This design was run with a modified .lib file in place of the original IHP SG13G2 PDK's. Gate delays, capacitances and power were changed (see the excerpt below), so these are not the results of the original IHP SG13G2. The PDK's .lef, .gds and wire RC files are unchanged.

$ cat src/rtl/bayer_stream_tx_if.sv
// Bundles the signals between the RGB pixel source, the Bayer transmitter and
// the processing pipeline.
//   Upstream RGB side : iValid, iR, iG, iB (source -> tx), oReady (tx -> source)
//   Downstream Bayer  : oNewFrame, oValid, oData, oDone, oXCnt, oYCnt, oFrameCnt
// master = the environment (pixel source and Bayer sink); slave = the transmitter.
interface bayer_stream_tx_if;
  localparam int unsigned DW = 8;
  localparam int unsigned CW = 16;

  logic          iValid;
  logic [DW-1:0] iR;
  logic [DW-1:0] iG;
  logic [DW-1:0] iB;
  logic          oReady;

  logic          oNewFrame;
  logic          oValid;
  logic [DW-1:0] oData;
  logic          oDone;
  logic [CW-1:0] oXCnt;
  logic [CW-1:0] oYCnt;
  logic [CW-1:0] oFrameCnt;

  modport master (
    output iValid, iR, iG, iB,
    input  oReady, oNewFrame, oValid, oData, oDone, oXCnt, oYCnt, oFrameCnt
  );

  modport slave (
    input  iValid, iR, iG, iB,
    output oReady, oNewFrame, oValid, oData, oDone, oXCnt, oYCnt, oFrameCnt
  );
endinterface

$ cat src/rtl/bayer_stream_tx.sv
// Converts a full-RGB pixel stream into a sensor-like raw 8-bit Bayer mosaic
// stream with frame/line framing, horizontal and vertical blanking and an
// end-of-frame pulse.
// Ports:
//   clk      clock
//   reset    synchronous, active-high
//   iEnable  allows a new frame to start (sampled in IDLE and at frame end)
//   io_bus   slave side of bayer_stream_tx_if (RGB in, Bayer out)
// oReady is a decode of the state register; all other outputs are registered.
module bayer_stream_tx #(
  parameter int unsigned width   = 1920,
  parameter int unsigned height  = 1080,
  parameter int unsigned hBlank  = 16,
  parameter int unsigned vBlank  = 64,
  parameter int unsigned pattern = 0
) (
  input  logic                  clk,
  input  logic                  reset,
  input  logic                  iEnable,
  bayer_stream_tx_if.slave      io_bus
);

  localparam int unsigned DW = 8;
  localparam int unsigned CW = 16;

  localparam logic [1:0] S_IDLE   = 2'd0;
  localparam logic [1:0] S_VBLANK = 2'd1;
  localparam logic [1:0] S_ACTIVE = 2'd2;
  localparam logic [1:0] S_HBLANK = 2'd3;

  localparam logic [CW-1:0] X_LAST = CW'(width - 1);
  localparam logic [CW-1:0] Y_LAST = CW'(height - 1);
  localparam logic [CW-1:0] V_LAST = CW'(vBlank - 1);
  // HBLANK is never entered when hBlank is 0, so its terminal value is moot then
  localparam logic [CW-1:0] H_LAST = CW'((hBlank == 0) ? 0 : hBlank - 1);
  localparam logic [1:0]    PAT    = 2'(pattern);

  logic [1:0]    r_state;
  logic [1:0]    w_next_state;
  logic [CW-1:0] r_blank_cnt;
  logic [CW-1:0] w_blank_cnt_next;
  logic [CW-1:0] r_x;
  logic [CW-1:0] r_y;
  logic          w_accept;
  logic          w_last_col;
  logic          w_last_row;
  logic          w_frame_end;
  logic          w_new_frame;
  logic          w_px;
  logic          w_py;
  logic [DW-1:0] w_data;

  logic          r_new_frame;
  logic          r_valid;
  logic [DW-1:0] r_data;
  logic          r_done;
  logic [CW-1:0] r_xcnt;
  logic [CW-1:0] r_ycnt;
  logic [CW-1:0] r_frame_cnt;

  assign w_accept    = (r_state == S_ACTIVE) && io_bus.iValid;
  assign w_last_col  = (r_x == X_LAST);
  assign w_last_row  = (r_y == Y_LAST);
  assign w_frame_end = w_accept && w_last_col && w_last_row;

  // State register
  always_ff @(posedge clk) begin
    if (reset) begin
      r_state     <= S_IDLE;
      r_blank_cnt <= '0;
    end else begin
      r_state     <= w_next_state;
      r_blank_cnt <= w_blank_cnt_next;
    end
  end

  // Next state and blanking count; the count is zero on entry to any blanking state
  always_comb begin
    w_next_state     = r_state;
    w_blank_cnt_next = '0;
    case (r_state)
      S_IDLE: begin
        if (iEnable) w_next_state = S_VBLANK;
      end
      S_VBLANK: begin
        if (r_blank_cnt == V_LAST) w_next_state = S_ACTIVE;
        else                       w_blank_cnt_next = r_blank_cnt + CW'(1);
      end
      S_ACTIVE: begin
        if (w_accept && w_last_col) begin
          if (!w_last_row) w_next_state = (hBlank == 0) ? S_ACTIVE : S_HBLANK;
          else             w_next_state = iEnable ? S_VBLANK : S_IDLE;
        end
      end
      S_HBLANK: begin
        if (r_blank_cnt == H_LAST) w_next_state = S_ACTIVE;
        else                       w_blank_cnt_next = r_blank_cnt + CW'(1);
      end
      default: w_next_state = S_IDLE;
    endcase
  end

  // Look ahead one cycle so the registered pulse lands on the last VBLANK cycle
  assign w_new_frame = (w_next_state == S_VBLANK) && (w_blank_cnt_next == V_LAST);

  // CFA colour select
  assign w_px = r_x[0] ^ PAT[0];
  assign w_py = r_y[0] ^ PAT[1];

  always_comb begin
    w_data = io_bus.iG;
    case ({w_py, w_px})
      2'b00:   w_data = io_bus.iR;
      2'b11:   w_data = io_bus.iB;
      default: w_data = io_bus.iG;
    endcase
  end

  // Pixel position; wraps to the origin at frame end
  always_ff @(posedge clk) begin
    if (reset) begin
      r_x <= '0;
      r_y <= '0;
    end else if (w_accept) begin
      if (w_last_col) begin
        r_x <= '0;
        r_y <= w_last_row ? '0 : r_y + CW'(1);
      end else begin
        r_x <= r_x + CW'(1);
      end
    end
  end

  // Output register, one cycle after accept
  always_ff @(posedge clk) begin
    if (reset) begin
      r_new_frame <= 1'b0;
      r_valid     <= 1'b0;
      r_data      <= '0;
      r_done      <= 1'b0;
      r_xcnt      <= '0;
      r_ycnt      <= '0;
      r_frame_cnt <= '0;
    end else begin
      r_new_frame <= w_new_frame;
      r_valid     <= w_accept;
      r_data      <= w_accept ? w_data : '0;
      r_done      <= w_frame_end;
      if (w_accept) begin
        r_xcnt <= r_x;
        r_ycnt <= r_y;
      end
      if (w_frame_end) r_frame_cnt <= r_frame_cnt + CW'(1);
    end
  end

  assign io_bus.oReady    = (r_state == S_ACTIVE);
  assign io_bus.oNewFrame = r_new_frame;
  assign io_bus.oValid    = r_valid;
  assign io_bus.oData     = r_data;
  assign io_bus.oDone     = r_done;
  assign io_bus.oXCnt     = r_xcnt;
  assign io_bus.oYCnt     = r_ycnt;
  assign io_bus.oFrameCnt = r_frame_cnt;

endmodule

$ cat src/flat_wrapper.sv
// flat-port wrapper written by rule: the top's interface ports become plain ports
module bayer_stream_tx_flat 
#(
  parameter int unsigned width   = 1920,
  parameter int unsigned height  = 1080,
  parameter int unsigned hBlank  = 16,
  parameter int unsigned vBlank  = 64,
  parameter int unsigned pattern = 0
)
  (clk, reset, iEnable, io_bus_iValid, io_bus_iR, io_bus_iG, io_bus_iB, io_bus_oReady, io_bus_oNewFrame, io_bus_oValid, io_bus_oData, io_bus_oDone, io_bus_oXCnt, io_bus_oYCnt, io_bus_oFrameCnt);
  bayer_stream_tx_if io_bus_i ();
  input  logic clk;
  input  logic reset;
  input  logic iEnable;
  input wire logic [$bits(io_bus_i.iValid)-1:0] io_bus_iValid;
  input wire logic [$bits(io_bus_i.iR)-1:0] io_bus_iR;
  input wire logic [$bits(io_bus_i.iG)-1:0] io_bus_iG;
  input wire logic [$bits(io_bus_i.iB)-1:0] io_bus_iB;
  output wire logic [$bits(io_bus_i.oReady)-1:0] io_bus_oReady;
  output wire logic [$bits(io_bus_i.oNewFrame)-1:0] io_bus_oNewFrame;
  output wire logic [$bits(io_bus_i.oValid)-1:0] io_bus_oValid;
  output wire logic [$bits(io_bus_i.oData)-1:0] io_bus_oData;
  output wire logic [$bits(io_bus_i.oDone)-1:0] io_bus_oDone;
  output wire logic [$bits(io_bus_i.oXCnt)-1:0] io_bus_oXCnt;
  output wire logic [$bits(io_bus_i.oYCnt)-1:0] io_bus_oYCnt;
  output wire logic [$bits(io_bus_i.oFrameCnt)-1:0] io_bus_oFrameCnt;
  assign io_bus_i.iValid = io_bus_iValid;
  assign io_bus_i.iR = io_bus_iR;
  assign io_bus_i.iG = io_bus_iG;
  assign io_bus_i.iB = io_bus_iB;
  assign io_bus_oReady = io_bus_i.oReady;
  assign io_bus_oNewFrame = io_bus_i.oNewFrame;
  assign io_bus_oValid = io_bus_i.oValid;
  assign io_bus_oData = io_bus_i.oData;
  assign io_bus_oDone = io_bus_i.oDone;
  assign io_bus_oXCnt = io_bus_i.oXCnt;
  assign io_bus_oYCnt = io_bus_i.oYCnt;
  assign io_bus_oFrameCnt = io_bus_i.oFrameCnt;
  bayer_stream_tx #(.width(width), .height(height), .hBlank(hBlank), .vBlank(vBlank), .pattern(pattern)) u_core (.clk(clk), .reset(reset), .iEnable(iEnable), .io_bus(io_bus_i));
endmodule
$ cat config.mk
export PLATFORM = ihp-sg13g2
export DESIGN_NAME = bayer_stream_tx_flat
export DESIGN_NICKNAME = d
export VERILOG_FILES = /design/src/rtl/bayer_stream_tx_if.sv /design/src/rtl/bayer_stream_tx.sv /design/src/flat_wrapper.sv
export SDC_FILE = /design/constraint.sdc
export NUM_CORES = 1
export LEC_CHECK = 0
export ABC_AREA = 1
export BUFFER_PORTS_ARGS = -buffer_cell sg13g2_buf_4
export CAP_MARGIN = 20
export CORE_MARGIN = 20
export CORE_UTILIZATION = 50
export DETAILED_ROUTE_END_ITERATION = 10
export LIB_FILES = /design/modified/sg13g2_stdcell_typ_1p20V_25C.lib
export PLACE_DENSITY = 0.73
export REMOVE_ABC_BUFFERS = 1
export SKIP_CTS_REPAIR_TIMING = 1
export SLEW_MARGIN = 40
export SYNTH_ARGS = -nofsm -noshare
export SYNTH_HDL_FRONTEND = slang
export SYNTH_SLANG_ARGS = --single-unit
$ cat constraint.sdc
create_clock -name clk -period 2.47 [get_ports clk]
set_clock_uncertainty 0.05 [all_clocks]
set_input_delay 0.247 -clock clk [delete_from_list [all_inputs] [get_ports clk]]
set_output_delay 0.247 -clock clk [all_outputs]
set_load 0.02 [all_outputs]
$ cat ihp-sg13g2_excerpts/config.mk
# Some lines of ihp-sg13g2/config.mk
# The design's config.mk overrides what is set with ?=.
export DONT_USE_CELLS += \
sg13g2_lgcp_1 \
sg13g2_sighold \
sg13g2_slgcp_1 \
sg13g2_dfrbp_2
export IO_PLACER_V ?= Metal2
export IO_PLACER_H ?= Metal3
export MIN_ROUTING_LAYER    ?= Metal2
export MAX_ROUTING_LAYER    ?= Metal5
$ cat ihp-sg13g2_excerpts/tech.lef
# Some lines of ihp-sg13g2/lef/sg13g2_tech.lef
LAYER Metal2
  TYPE ROUTING ;
  DIRECTION VERTICAL ;
  PITCH 0.48 ;
  WIDTH 0.20 ;
END Metal2
LAYER Metal3
  TYPE ROUTING ;
  DIRECTION HORIZONTAL ;
  PITCH 0.42 ;
  WIDTH 0.20 ;
END Metal3
LAYER Metal4
  TYPE ROUTING ;
  DIRECTION VERTICAL ;
  PITCH 0.48 ;
  WIDTH 0.20 ;
END Metal4
LAYER Metal5
  TYPE ROUTING ;
  DIRECTION HORIZONTAL ;
  PITCH 0.42 ;
  WIDTH 0.20 ;
END Metal5
# Some lines of ihp-sg13g2/lef/sg13g2_stdcell.lef
SITE CoreSite
  CLASS CORE ;
  SIZE 0.48 BY 3.78 ;
END CoreSite
$ cat ihp-sg13g2_excerpts/setRC.tcl
# Some lines of ihp-sg13g2/setRC.tcl
# Resistance in kohm and capacitance in pF, per um of wire. Final timing uses extracted values instead.
set_layer_rc -layer Metal2 -resistance 2.53519E-03 -capacitance 1.69121E-04
set_layer_rc -layer Metal3 -resistance 1.54329E-03 -capacitance 1.82832E-04
set_layer_rc -layer Metal4 -resistance 6.31424E-04 -capacitance 1.66454E-04
set_layer_rc -layer Metal5 -resistance 6.84051E-04 -capacitance 8.57431E-05
set_wire_rc -signal -resistance 2.07259E-03 -capacitance 1.73072E-04
set_wire_rc -clock -resistance 2.48603E-03 -capacitance 1.44812E-04
$ cat ihp-sg13g2_excerpts/modified/cells.lib
/* modified .lib: these are not the original PDK's values */
/* An excerpt, not the whole library; the values are the modified ones that the flow read. It holds,
   for a selection of cell families, the type with the most total area after synthesis of run 1.
   Some cells of the worst setup path after layout of run 1 are included. Delay tables are given for
   some arcs of that path, cut to the rows and columns near its slews and loads. The other tables
   are samples, cut to their first index points. Everything else is left out. */
/* /design/modified/sg13g2_stdcell_typ_1p20V_25C.lib (modified) */
library (sg13g2_stdcell_typ_1p20V_25C) {
  delay_model : table_lookup;
  capacitive_load_unit (1,pf);
  leakage_power_unit : "1pW";
  time_unit : "1ns";
  voltage_unit : "1V";
  nom_voltage : 1.2;
  power_lut_template (POWER_7x7ds1) {
    variable_1 : input_transition_time;
    variable_2 : total_output_net_capacitance;
  }
  lu_table_template (TIMING_DELAY_7x7ds1) {
    variable_1 : input_net_transition;
    variable_2 : total_output_net_capacitance;
  }
  power_lut_template (passive_POWER_7x1ds1) {
    variable_1 : input_transition_time;
  }
  cell (sg13g2_a21oi_1) {
    area : 9.072;
    cell_leakage_power : 209.493;
    pin (Y) {
      direction : "output";
      function : "!((A1*A2)+B1)";
      timing () {
        related_pin : "A1";
        timing_sense : negative_unate;
        timing_type : combinational;
        cell_fall (TIMING_DELAY_7x7ds1) {
          index_1 ("0.0966, 0.174");
          index_2 ("0.001, 0.0234, 0.039");
          values ( \
            "0.0741232, 0.19039, 0.260162", \
            "0.0938156, 0.230295, 0.303949" \
          );
        }
      }
    }
    pin (A1) {
      direction : "input";
      capacitance : 0.00217002;
    }
    pin (A2) {
      direction : "input";
      capacitance : 0.00219563;
    }
    pin (B1) {
      direction : "input";
      capacitance : 0.00207237;
    }
  }
  cell (sg13g2_and2_1) {
    area : 9.072;
    cell_leakage_power : 177.517;
    pin (X) {
      direction : "output";
      function : "(A*B)";
      timing () {
        related_pin : "A";
        timing_sense : positive_unate;
        timing_type : combinational;
        cell_rise (TIMING_DELAY_7x7ds1) {
          index_1 ("0.0186, 0.0966");
          index_2 ("0.001, 0.0234, 0.039");
          values ( \
            "0.113369, 0.23099, 0.305722", \
            "0.168413, 0.287699, 0.362301" \
          );
        }
      }
    }
    pin (A) {
      direction : "input";
      capacitance : 0.00244086;
    }
    pin (B) {
      direction : "input";
      capacitance : 0.00243468;
    }
  }
  cell (sg13g2_buf_1) {
    area : 7.2576;
    cell_leakage_power : 225.047;
    pin (X) {
      direction : "output";
      function : "A";
      timing () {
        related_pin : "A";
        timing_sense : positive_unate;
        timing_type : combinational;
        cell_rise (TIMING_DELAY_7x7ds1) {
          index_1 ("0.0186, 0.0966, 0.174");
          index_2 ("0.001, 0.0234");
          values ( \
            "0.0596411, 0.138378", \
            "0.0995692, 0.179074", \
            "0.124546, 0.204935" \
          );
        }
      }
    }
    pin (A) {
      direction : "input";
      capacitance : 0.00165227;
    }
  }
  cell (sg13g2_dfrbpq_1) {
    area : 48.9888;
    cell_leakage_power : 684.091;
    pin (Q) {
      direction : "output";
      function : "IQ";
      timing () {
        related_pin : "CLK";
        timing_sense : non_unate;
        timing_type : rising_edge;
        cell_rise (TIMING_DELAY_7x7ds1) {
          index_1 ("0.0186, 0.0966, 0.174");
          index_2 ("0.001, 0.0234, 0.039");
          values ( \
            "0.201642, 0.285807, 0.341685", \
            "0.250109, 0.335016, 0.391043", \
            "0.283222, 0.367973, 0.423986" \
          );
        }
      }
    }
    pin (CLK) {
      direction : "input";
      capacitance : 0.00285277;
      internal_power () {
        rise_power (passive_POWER_7x1ds1) {
          index_1 ("0.0186, 0.0966, 0.174");
          values ( \
            "0.0123724, 0.0119398, 0.0119693" \
          );
        }
      }
    }
    pin (D) {
      direction : "input";
      capacitance : 0.00146221;
    }
    pin (RESET_B) {
      direction : "input";
      capacitance : 0.00523926;
    }
    ff (IQ,IQN) {
      clear : "RESET_B'";
      clocked_on : "CLK";
      next_state : "D";
    }
  }
  cell (sg13g2_inv_1) {
    area : 5.4432;
    cell_leakage_power : 102.065;
    pin (Y) {
      direction : "output";
      function : "!(A)";
      timing () {
        related_pin : "A";
        timing_sense : negative_unate;
        timing_type : combinational;
        cell_fall (TIMING_DELAY_7x7ds1) {
          index_1 ("0.0186, 0.0966, 0.174");
          index_2 ("0.001, 0.0234, 0.039");
          values ( \
            "0.0238606, 0.0865778, 0.12793", \
            "0.047621, 0.14142, 0.186578", \
            "0.0604882, 0.182274, 0.235406" \
          );
        }
      }
      internal_power () {
        related_pin : "A";
        rise_power (POWER_7x7ds1) {
          index_1 ("0.0186, 0.0966, 0.174");
          index_2 ("0.001, 0.0234, 0.039");
          values ( \
            "0.00138172, 0.0017768, 0.00177137", \
            "0.00138131, 0.00155687, 0.00162663", \
            "0.00154827, 0.00150619, 0.00154833" \
          );
        }
      }
    }
    pin (A) {
      direction : "input";
      capacitance : 0.00255203;
    }
  }
  cell (sg13g2_nand2_1) {
    area : 7.2576;
    cell_leakage_power : 90.1826;
    pin (Y) {
      direction : "output";
      function : "!(A*B)";
    }
    pin (A) {
      direction : "input";
      capacitance : 0.00279935;
    }
    pin (B) {
      direction : "input";
      capacitance : 0.00288878;
    }
  }
  cell (sg13g2_nand2_2) {
    area : 10.8864;
    pin (Y) {
      direction : "output";
      function : "!(A*B)";
      timing () {
        related_pin : "A";
        timing_sense : negative_unate;
        timing_type : combinational;
        cell_fall (TIMING_DELAY_7x7ds1) {
          index_1 ("0.0966, 0.174, 0.3294, 0.6408");
          index_2 ("0.001, 0.0468, 0.078");
          values ( \
            "0.0778627, 0.271816, 0.379506", \
            "0.096735, 0.329349, 0.443645", \
            "0.122137, 0.419867, 0.55348", \
            "0.158946, 0.55477, 0.724379" \
          );
        }
      }
    }
    pin (A) {
      direction : "input";
      capacitance : 0.00542387;
    }
    pin (B) {
      direction : "input";
      capacitance : 0.00554174;
    }
  }
  cell (sg13g2_nor2_1) {
    area : 7.2576;
    cell_leakage_power : 150.092;
    pin (Y) {
      direction : "output";
      function : "!(A+B)";
      internal_power () {
        related_pin : "B";
        rise_power (POWER_7x7ds1) {
          index_1 ("0.0186, 0.0966");
          index_2 ("0.001, 0.0234");
          values ( \
            "0.00266232, 0.00316028", \
            "0.00256289, 0.00285839" \
          );
        }
      }
    }
    pin (A) {
      direction : "input";
      capacitance : 0.00212848;
    }
    pin (B) {
      direction : "input";
      capacitance : 0.00204334;
    }
  }
  cell (sg13g2_nor3_2) {
    area : 16.3296;
    pin (Y) {
      direction : "output";
      function : "!(A+B+C)";
      timing () {
        related_pin : "B";
        timing_sense : negative_unate;
        timing_type : combinational;
        cell_rise (TIMING_DELAY_7x7ds1) {
          index_1 ("0.0186, 0.0966, 0.174");
          index_2 ("0.001, 0.0468, 0.078");
          values ( \
            "0.0750491, 0.312498, 0.471708", \
            "0.103523, 0.346246, 0.506085", \
            "0.120414, 0.376623, 0.536767" \
          );
        }
      }
    }
    pin (A) {
      direction : "input";
      capacitance : 0.00403178;
    }
    pin (B) {
      direction : "input";
      capacitance : 0.00402626;
    }
    pin (C) {
      direction : "input";
      capacitance : 0.00390029;
    }
  }
  cell (sg13g2_o21ai_1) {
    area : 9.072;
    cell_leakage_power : 188.694;
    pin (Y) {
      direction : "output";
      function : "!((A1+A2)*B1)";
      timing () {
        related_pin : "A1";
        timing_sense : negative_unate;
        timing_type : combinational;
        cell_rise (TIMING_DELAY_7x7ds1) {
          index_1 ("0.0186, 0.0966, 0.174");
          index_2 ("0.001, 0.0234, 0.039");
          values ( \
            "0.0721888, 0.241517, 0.357463", \
            "0.102976, 0.276515, 0.392766", \
            "0.122995, 0.306466, 0.423143" \
          );
        }
      }
    }
    pin (A1) {
      direction : "input";
      capacitance : 0.00350641;
    }
    pin (A2) {
      direction : "input";
      capacitance : 0.00347422;
    }
    pin (B1) {
      direction : "input";
      capacitance : 0.00333802;
    }
  }
  cell (sg13g2_or2_1) {
    area : 9.072;
    cell_leakage_power : 221.747;
    pin (X) {
      direction : "output";
      function : "(A+B)";
      timing () {
        related_pin : "A";
        timing_sense : positive_unate;
        timing_type : combinational;
        cell_rise (TIMING_DELAY_7x7ds1) {
          index_1 ("0.0186, 0.0966, 0.174");
          index_2 ("0.001, 0.0234, 0.039");
          values ( \
            "0.0535484, 0.116224, 0.157485", \
            "0.0888539, 0.152027, 0.193338", \
            "0.111622, 0.175621, 0.216894" \
          );
        }
      }
    }
    pin (A) {
      direction : "input";
      capacitance : 0.001975;
    }
    pin (B) {
      direction : "input";
      capacitance : 0.0018377;
    }
  }
  cell (sg13g2_tiehi) {
    area : 7.2576;
    cell_leakage_power : 83.0345;
    pin (L_HI) {
      direction : "output";
      function : "1";
    }
  }
  cell (sg13g2_xnor2_1) {
    area : 14.5152;
    cell_leakage_power : 222.034;
    pin (Y) {
      direction : "output";
      function : "!(A^B)";
      timing () {
        related_pin : "A";
        timing_sense : non_unate;
        timing_type : combinational;
        cell_rise (TIMING_DELAY_7x7ds1) {
          index_1 ("0.0186, 0.0966, 0.174");
          index_2 ("0.001, 0.0234");
          values ( \
            "0.0565719, 0.193872", \
            "0.0852153, 0.227326", \
            "0.103009, 0.256222" \
          );
        }
      }
    }
    pin (A) {
      direction : "input";
      capacitance : 0.00550935;
    }
    pin (B) {
      direction : "input";
      capacitance : 0.00498654;
    }
  }
}
Results with the modified .lib:
=== Word level (Yosys, flattened, before mapping) ===
Cells that the tools add are included.

* Eq/ne operators: 10
* Reductions and logical operators: 8
* Muxes and demuxes: 13
* $add $sub $neg: 4
* Bitwise operators: 1

{| class="wikitable"
|+ Operators with widths
! cell !! number
|-
| 16-bit by 1-bit adder with 16-bit output, second input constant || 4
|-
| 16-bit 2-to-1 mux || 4
|-
| 16-bit by 11-bit equality test with 1-bit output, second input constant || 2
|-
| 16-bit by 6-bit equality test with 1-bit output, second input constant || 2
|-
| 16-bit one-hot mux with 2 select lines || 1
|-
| 16-bit by 4-bit equality test with 1-bit output, second input constant || 1
|-
| 8-bit one-hot mux with 2 select lines || 1
|-
| 2-bit 2-to-1 mux || 5
|-
| 2-bit one-hot mux with 4 select lines || 1
|-
| 2-bit equality test, second input constant || 3
|-
| 2-bit by 1-bit equality test with 1-bit output, second input constant || 2
|-
| 1-bit logical AND || 4
|-
| 2-bit logical NOT || 2
|-
| 2-bit AND reduction || 1
|-
| 2-bit OR reduction || 1
|-
| 1-bit 2-to-1 mux || 1
|-
| 1-bit NOT || 1
|}

* Output and inout bits: 60
* Bits in registers: 109
* Input bits: 28
* Logic and storage cells: 47

=== Depth between registers and ports, before layout ===
Gate-level depths: netlist of run 1.

* Depth after elaboration: 7
* Gate-level depth with buffers: 17
* Depth with buffers taken out: 16

=== Least setup slack after synthesis of run 1 ===
No wires, ideal clock.

* Kind: reg-to-reg
* Start: reg u_core.r_state[1]
* End: reg u_core.r_frame_cnt[15] (netlist: u_core.io_bus.oFrameCnt[15])
* Path slack: 0.445 ns
* Arrival time: 1.821 ns
* Setup time: 0.155 ns
* Stages on the path, launching flop included: 17
* Period minus slack after synthesis: 2.025 ns
* Buffers on the path: 1
* Data required time: 2.265 ns
* Cells stage by stage: dfrbpq_1 -> inv_4 -> nor3_2 -> buf_8 -> nand2_2 -> nor2_2 -> inv_2 -> nor3_2 -> nand2_2 -> nor3_2 -> nand2_2 -> nor3_2 -> nand2_2 -> nor3_2 -> a21oi_1 -> inv_1 -> nor2_1

* Cells in the longest elaborated chain, start to end: 4

{| class="wikitable"
|+ Ends and longest elaborated chain
! element !! RTL line !! source
|-
| from (decl) || bayer_stream_tx.sv:38 || <nowiki>logic [1:0] r_state;</nowiki>
|-
| from (signal assigned) || bayer_stream_tx.sv:72 || <nowiki>r_state <= w_next_state;</nowiki>
|-
| 2-bit equality test || bayer_stream_tx.sv:61 || <nowiki>assign w_accept = (r_state == S_ACTIVE) && io_bus.iValid;</nowiki>
|-
| 1-bit logical AND || bayer_stream_tx.sv:61 ||
|-
| 1-bit logical AND (2 in a row) || bayer_stream_tx.sv:64 || <nowiki>assign w_frame_end = w_accept && w_last_col && w_last_row;</nowiki>
|-
| to (signal assigned) || bayer_stream_tx.sv:153 || <nowiki>if (w_frame_end) r_frame_cnt <= r_frame_cnt + CW'(1);</nowiki>
|-
| to (decl) || bayer_stream_tx.sv:59 || <nowiki>logic [CW-1:0] r_frame_cnt;</nowiki>
|}

No other way between the ends.
A chain may end at the register's enable or synchronous reset.

=== Final worst setup path of run 1 ===
* Start: reg u_core.r_x[0]
* End: reg u_core.r_frame_cnt[15] (netlist: u_core.io_bus.oFrameCnt[15])

* Cells in the longest elaborated chain, start to end: 3

{| class="wikitable"
|+ Ends and longest elaborated chain
! element !! RTL line !! source
|-
| from (decl) || bayer_stream_tx.sv:42 || <nowiki>logic [CW-1:0] r_x;</nowiki>
|-
| from (signal assigned) || bayer_stream_tx.sv:129 || <nowiki>r_x <= r_x + CW'(1);</nowiki>
|-
| 16-bit by 11-bit equality test with 1-bit output || bayer_stream_tx.sv:62 || <nowiki>assign w_last_col = (r_x == X_LAST);</nowiki>
|-
| 1-bit logical AND (2 in a row) || bayer_stream_tx.sv:64 ||
|}

No other way between the ends.

=== The excerpt's cells in the synthesized netlist of run 1 ===
{| class="wikitable"
|+ Cells by type
! library cell !! number !! area of all instances (um^2)
|-
| dfrbpq_1 || 109 || 5339.8
|-
| nor2_1 || 183 || 1328.1
|-
| inv_1 || 92 || 500.8
|-
| nand2_1 || 36 || 261.3
|-
| a21oi_1 || 25 || 226.8
|-
| buf_1 || 26 || 188.7
|-
| nor3_2 || 9 || 147.0
|-
| xnor2_1 || 5 || 72.6
|-
| nand2_2 || 5 || 54.4
|-
| o21ai_1 || 4 || 36.3
|-
| and2_1 || 1 || 9.1
|-
| or2_1 || 1 || 9.1
|-
| tiehi || 1 || 7.3
|-
| other types (12) || 158 || 1494.8
|-
| all cells || 655 || 9675.9
|}

=== Cell delays on the worst setup path of the routed design of run 1 ===
Extracted parasitics: loads include the wires, and delays are computed at the effective capacitance, not at the whole load.

* Kind: reg-to-reg
* Launch clock arrival: 0.3171 ns

{| class="wikitable"
|+ Arc by arc
! library cell !! pins !! transitions !! input wire delay (ns) !! slew at the input (ns) !! load (pF) !! arc delay (ns)
|-
| dfrbpq_1 || CLK to Q || rise to rise || 0.0000 || 0.0351 || 0.0096 || 0.2443
|-
| inv_1 || A to Y || rise to fall || 0.0001 || 0.0627 || 0.0140 || 0.0837
|-
| nor3_2 || A to Y || fall to rise || 0.0001 || 0.0680 || 0.0113 || 0.1533
|-
| nand2_2 || B to Y || rise to fall || 0.0001 || 0.1224 || 0.0141 || 0.1534
|-
| nor2_2 || A to Y || fall to rise || 0.0002 || 0.1222 || 0.0150 || 0.1339
|-
| inv_2 || A to Y || rise to fall || 0.0000 || 0.0990 || 0.0054 || 0.0511
|-
| nor3_2 || B to Y || fall to rise || 0.0000 || 0.0334 || 0.0204 || 0.1812
|-
| nand2_2 || A to Y || rise to fall || 0.0004 || 0.1839 || 0.0108 || 0.1490
|-
| nor3_2 || B to Y || fall to rise || 0.0002 || 0.1093 || 0.0155 || 0.1835
|-
| nand2_2 || A to Y || rise to fall || 0.0004 || 0.1556 || 0.0109 || 0.1406
|-
| nor3_2 || C to Y || fall to rise || 0.0001 || 0.1030 || 0.0128 || 0.1460
|-
| nand2_2 || A to Y || rise to fall || 0.0002 || 0.1407 || 0.0113 || 0.1373
|-
| nor3_2 || C to Y || fall to rise || 0.0001 || 0.1011 || 0.0119 || 0.1405
|-
| a21oi_1 || A1 to Y || rise to fall || 0.0002 || 0.1347 || 0.0032 || 0.0965
|-
| inv_1 || A to Y || fall to rise || 0.0000 || 0.0636 || 0.0032 || 0.0470
|-
| nor2_1 || B to Y || rise to fall || 0.0000 || 0.0357 || 0.0028 || 0.0361
|}

* Arrival time: 2.3965 ns
* Data required time: 2.5935 ns
* Path slack: 0.1969 ns

Results with the modified .lib:
==> flow_metrics.env, run 1 <==
export IMPL_outcome="finished with violations"
export IMPL_violations="max-fanout violations"
export IMPL_metal2_length_um=9546
export IMPL_ir_drop_v=0.004030
export IMPL_grt_max_degree=17
export IMPL_core_um2=18880
export IMPL_finish_utilization_pct=67.24
export IMPL_min_from="reset"
export IMPL_gp_congestion=0.4845
export IMPL_register_area_um2=5340
export IMPL_drt_initial_drc_count=194
export IMPL_fin_hold_ws_ns=0.09090
export IMPL_portBuffers=87
export IMPL_wl_per_cell_um=19.67
export IMPL_final_setup_tns_ns=0
export IMPL_yosys_warnings=1
export IMPL_grt_first_pass_wirelength_um=27340
export IMPL_power_leakage_uw=0.6990
export IMPL_synth_distinct_cells=25
export IMPL_synth_seq_area_share_pct=55.19
export IMPL_syn_avg_cell_area_um2=14.77
export IMPL_finalHoldViolCount=0
export IMPL_mostFrequentLayoutCells="nor2_1, dfrbpq_1, tiehi"
export IMPL_cp_cell_sequence="inv_1 -> nor3_2 -> nand2_2 -> nor2_2 -> inv_2 -> nor3_2 -> nand2_2 -> nor3_2 -> nand2_2 -> nor3_2 -> nand2_2 -> nor3_2 -> a21oi_1 -> inv_1 -> nor2_1"
export IMPL_h_tree_depth=4
export IMPL_chipHeight_um=179.1
export IMPL_clock_latency_ns=0.32
export IMPL_nets=909
export IMPL_drv_fanout=1
export IMPL_max_stage_delay_ns=0.24
export IMPL_synthCells=655
export IMPL_clockBufferDepth=2
export IMPL_path_buf_inv=3
export IMPL_vias=4470
export IMPL_die_w_um=179.1
export IMPL_finalCriticalPeriod_ns=2.273
export IMPL_synth_area_um2=9676
export IMPL_ios=88
export IMPL_drc=0
export IMPL_drive_above_1_share_pct=16.44
export IMPL_syn_to_final_growth_pct=31.18
export IMPL_grt_pass1_vias=4589
export IMPL_cts_tree="done"
export IMPL_hpwl_um=13870
export IMPL_worstPathArrival_ns=2.40
export IMPL_path_delay_family="simple AND/OR/NAND/NOR gates"
export IMPL_num_antenna_cells=0
export IMPL_synth_seq_cells=109
export IMPL_clk_pin_slew_worst_paths_ns=0.04
export IMPL_drt_antenna_violating_nets=0
export IMPL_multi_input_area_um2=3703
export IMPL_fillers=953
export IMPL_overflow=0
export IMPL_cp_startpoint="u_core.r_x[0]$_SDFFE_PP0P_"
export IMPL_root_buffer="buf_8"
export IMPL_synth_flop_cell="dfrbpq_1"
export IMPL_fin_cells=882
export IMPL_layout_setup_ws_ns=0.1969
export IMPL_fmax_ghz=0.4399
export IMPL_cts_buffers=17
export IMPL_cp_start_kind="flip-flop"
export IMPL_cp_slowest_cell="dfrbpq_1"
export IMPL_critPathKind="reg -> reg"
export IMPL_start_util_pct=51.26
export IMPL_routed_via_density=5.068
export IMPL_r2r_start="u_core.r_x[0]$_SDFFE_PP0P_"
export IMPL_finalCritPeriodShare_pct=92.03
export IMPL_cp_end_kind="flip-flop"
export IMPL_tightestPinTransition_ns=0.2229
export IMPL_wirelength_um=17350
export IMPL_final_common_cell="nor2_1"
export IMPL_antenna_found_initial=0
export IMPL_worstHoldPathType="in -> reg"
export IMPL_critical_path_most_common_cell="nor3_2"
export IMPL_wl_metal3_um=7507
export IMPL_slew_headroom_pct=91.11
export IMPL_firstDrtPassIters=4
export IMPL_wl_metal4_um=293
export IMPL_dieArea_um2=32080
export IMPL_num_rows=36
export IMPL_place_inst=853
export IMPL_critPathMaxFanout=4
export IMPL_worstPathRequired_ns=2.59
export IMPL_taps=0
export IMPL_final_max_slew_violation_count=0
export IMPL_dp_slack_ns=0.04608
export IMPL_setup_viol=0
export IMPL_maxCapViolations=0
export IMPL_cts_sinks=109
export IMPL_power_density_nw_per_um2=340.4
export IMPL_globalRouteTotalUtil_pct=7.341
## worst paths after layout
| kind | endpoint | slack, ns | cells after the start |
|---|---|---|---|
| worst min-delay path | u_core.io_bus.oFrameCnt[12]$_SDFFE_PP0P_ | 0.09 | 2 |
| worst max-delay path | u_core.io_bus.oFrameCnt[15]$_SDFFE_PP0P_ | 0.20 | 15 |
| worst max register to register | u_core.io_bus.oFrameCnt[15]$_SDFFE_PP0P_ | 0.20 | 15 |
| worst min register to register | u_core.io_bus.oXCnt[0]$_SDFFE_PP0P_ | 0.34 | 2 |
## cell usage after synthesis, drive strengths merged, types with 5 or more instances
master  instances  area share, %
a22oi           8           0.90
dfrbpq        109             55
xnor2           5           0.75
nand2          41            3.3
nor2          184             14
nor2b          27            2.6
inv            94            5.4
buf            27            2.2
nor3          115             11
nor4            6           0.79
a21oi          25            2.3
## per-layer routing
metal | GRT usage [%] | vias up | part of all wire [%]
Metal4 | 0 | 0 | 1.7
Metal3 | 11.55 | 49 | 43
Metal2 | 18.61 | 1910 | 55
Metal5 | 0 | - | 0
Metal1 | - | 2511 | -
## registers in the layout, indices dropped and copies added, names as in the netlist
signal	flops
u_core.io_bus.oData	8
u_core.io_bus.oDone	1
u_core.io_bus.oFrameCnt	16
u_core.io_bus.oNewFrame	1
u_core.io_bus.oValid	1
u_core.io_bus.oXCnt	16
u_core.io_bus.oYCnt	16
u_core.r_blank_cnt	16
u_core.r_state	2
u_core.r_x	16
u_core.r_y	16
## power breakdown
group | switching [µW] | internal [µW]
clock | 443 | 1120
sequential | 1.26 | 2670
combinational | 44.2 | 35.9
## final cells by class
type	count	area share (%)
clock buffer	20	6.246
sequential	109	42.07
multi-input combinational	424	29.17
tie	109	6.232
inverter	94	4.088
timing repair buffer	126	12.19
## per-stage QoR
step,area (µm²),total power (µW)
after floorplan,10250,2737
after global placement,11730,2781
after detailed placement,11730,2782
after CTS,12520,4348
after global routing,12690,4417
final,12690,4321
## kinds of logic (layout without fill, tap and decap cells)
kind of cell	Yosys count	in the layout	share of synthesized area (%)
AO/OA/AOI/OAI	37	37	3.616
XOR/XNOR	5	5	0.7501
buffers and inverters	121	240	7.557
flip-flops	109	109	55.19
other	1	109	0.07501
AND/OR/NAND/NOR	382	382	32.82
No activity file was read; power rests on OpenSTA's default activity.
==> run 2: changes to the inputs <==
--- a/config.mk
+++ b/config.mk
@@ -6,7 +6,7 @@
 export NUM_CORES = 1
 export LEC_CHECK = 0
 export ABC_AREA = 1
-export BUFFER_PORTS_ARGS = -buffer_cell sg13g2_buf_4
+export BUFFER_PORTS_ARGS = -buffer_cell sg13g2_buf_2
 export CAP_MARGIN = 20
 export CORE_MARGIN = 20
 export CORE_UTILIZATION = 50
Results with the modified .lib:
==> flow_metrics.env, run 2 (synthesis gave the netlist of run 1 again) <==
export IMPL_slew_headroom_pct=89.14
export IMPL_num_rows=36
export IMPL_finalHoldViolCount=0
export IMPL_ios=88
export IMPL_ir_drop_v=0.01009
export IMPL_dieArea_um2=32080
export IMPL_violations="max-fanout violations"
export IMPL_register_area_um2=5342
export IMPL_antenna_found_initial=0
export IMPL_final_max_slew_violation_count=0
export IMPL_routed_via_density=5.126
export IMPL_outcome="finished with violations"
export IMPL_clock_latency_ns=0.33
export IMPL_chipHeight_um=179.1
export IMPL_fillers=958
export IMPL_globalRouteTotalUtil_pct=7.431
export IMPL_worstPathArrival_ns=2.40
export IMPL_drive_above_1_share_pct=16.87
export IMPL_nets=922
export IMPL_fin_cells=895
export IMPL_final_setup_tns_ns=0
export IMPL_tightestPinTransition_ns=0.2724
export IMPL_gp_congestion=0.4841
export IMPL_power_density_nw_per_um2=349.9
export IMPL_mostFrequentLayoutCells="nor2_1, tiehi, dfrbpq_1"
export IMPL_fmax_ghz=0.4330
export IMPL_h_tree_depth=4
export IMPL_wl_per_cell_um=19.57
export IMPL_root_buffer="buf_8"
export IMPL_die_w_um=179.1
export IMPL_drt_antenna_violating_nets=0
export IMPL_cts_buffers=17
export IMPL_final_common_cell="nor2_1"
export IMPL_critPathMaxFanout=5
export IMPL_drt_initial_drc_count=214
export IMPL_cts_sinks=109
export IMPL_cts_tree="done"
export IMPL_overflow=0
export IMPL_num_antenna_cells=0
export IMPL_finalCriticalPeriod_ns=2.309
export IMPL_grt_pass1_vias=4497
export IMPL_hpwl_um=13790
export IMPL_finalCritPeriodShare_pct=93.50
export IMPL_drc=0
export IMPL_worstHoldPathType="in -> reg"
export IMPL_grt_max_degree=17
export IMPL_critPathKind="reg -> reg"
export IMPL_vias=4588
export IMPL_cp_end_kind="flip-flop"
export IMPL_start_util_pct=51.26
export IMPL_portBuffers=87
export IMPL_drv_fanout=1
export IMPL_firstDrtPassIters=4
export IMPL_setup_viol=0
export IMPL_place_inst=855
export IMPL_power_leakage_uw=0.7086
export IMPL_fin_hold_ws_ns=0.1381
export IMPL_wirelength_um=17510
export IMPL_cp_start_kind="flip-flop"
export IMPL_maxCapViolations=0
export IMPL_core_um2=18880
export IMPL_grt_first_pass_wirelength_um=27270
export IMPL_multi_input_area_um2=3710
export IMPL_power_uw=4314
export IMPL_worstPathRequired_ns=2.56
export IMPL_clockBufferDepth=2
export IMPL_taps=0
export IMPL_clk_pin_slew_worst_paths_ns=0.04
export IMPL_syn_to_final_growth_pct=27.41
export IMPL_r2r_slack_ns=0.16
-- run 2: final cells by class --
type,instances,share of cell area [%]
Tie cell,109,6.417
Sequential cell,109,43.33
Multi-Input combinational cell,424,30.10
Timing Repair Buffer,139,9.492
Inverter,94,4.238
Clock buffer,20,6.431
-- run 2: worst paths after layout --
kind,endpoint,start,depth (start not counted)
worst max-delay path,u_core.io_bus.oNewFrame$_SDFF_PP0_,u_core.r_blank_cnt[0]$_SDFF_PP0_,13
worst min register to register,u_core.io_bus.oXCnt[13]$_SDFFE_PP0P_,u_core.io_bus.oXCnt[13]$_SDFFE_PP0P_,2
worst max register to register,u_core.io_bus.oNewFrame$_SDFF_PP0_,u_core.r_blank_cnt[0]$_SDFF_PP0_,13
worst min-delay path,u_core.io_bus.oData[4]$_SDFF_PP0_,io_bus_iB[4],3
-- run 2: worst max-delay path: stages, from the launching register on --
cell and delay (ns):
dfrbpq_1 0.28, nand2_2 0.13, nor4_2 0.23, nand2_2 0.13
nor3_2 0.17, nand2_1 0.14, nor2b_2 0.13, nand2_2 0.12
nor3_2 0.17, nand2_1 0.15, nor2b_2 0.10, xnor2_1 0.12
nor2_1 0.07, nor3_1 0.14
-- run 2: per-layer routing --
metal,track usage [%],wire length [µm],part of all wire [%],vias up
Metal4,0.1572,334,1.9,0
Metal2,18.81,9594,55,1991
Metal5,0,0,0,-
Metal1,-,-,-,2528
Metal3,11.60,7585,43,69
-- run 2: where the power goes --
| group | switching, µW | total [µW] | internal, µW |
|---|---|---|---|
| Clock | 444 | 1570 | 1120 |
| Combinational | 44.8 | 71.5 | 26.6 |
| Sequential | 1.30 | 2680 | 2670 |
-- run 2: per-stage QoR --
stage	utilization [%]	area (µm²)	setup slack (ns)
after floorplan	-	10250	0.02792
after CTS	63.90	12060	0.007691
after global routing	65.31	12330	-0.06184
after detailed placement	59.70	11270	0.03717
after global placement	59.70	11270	0.1273
final	65.31	12330	0.1606
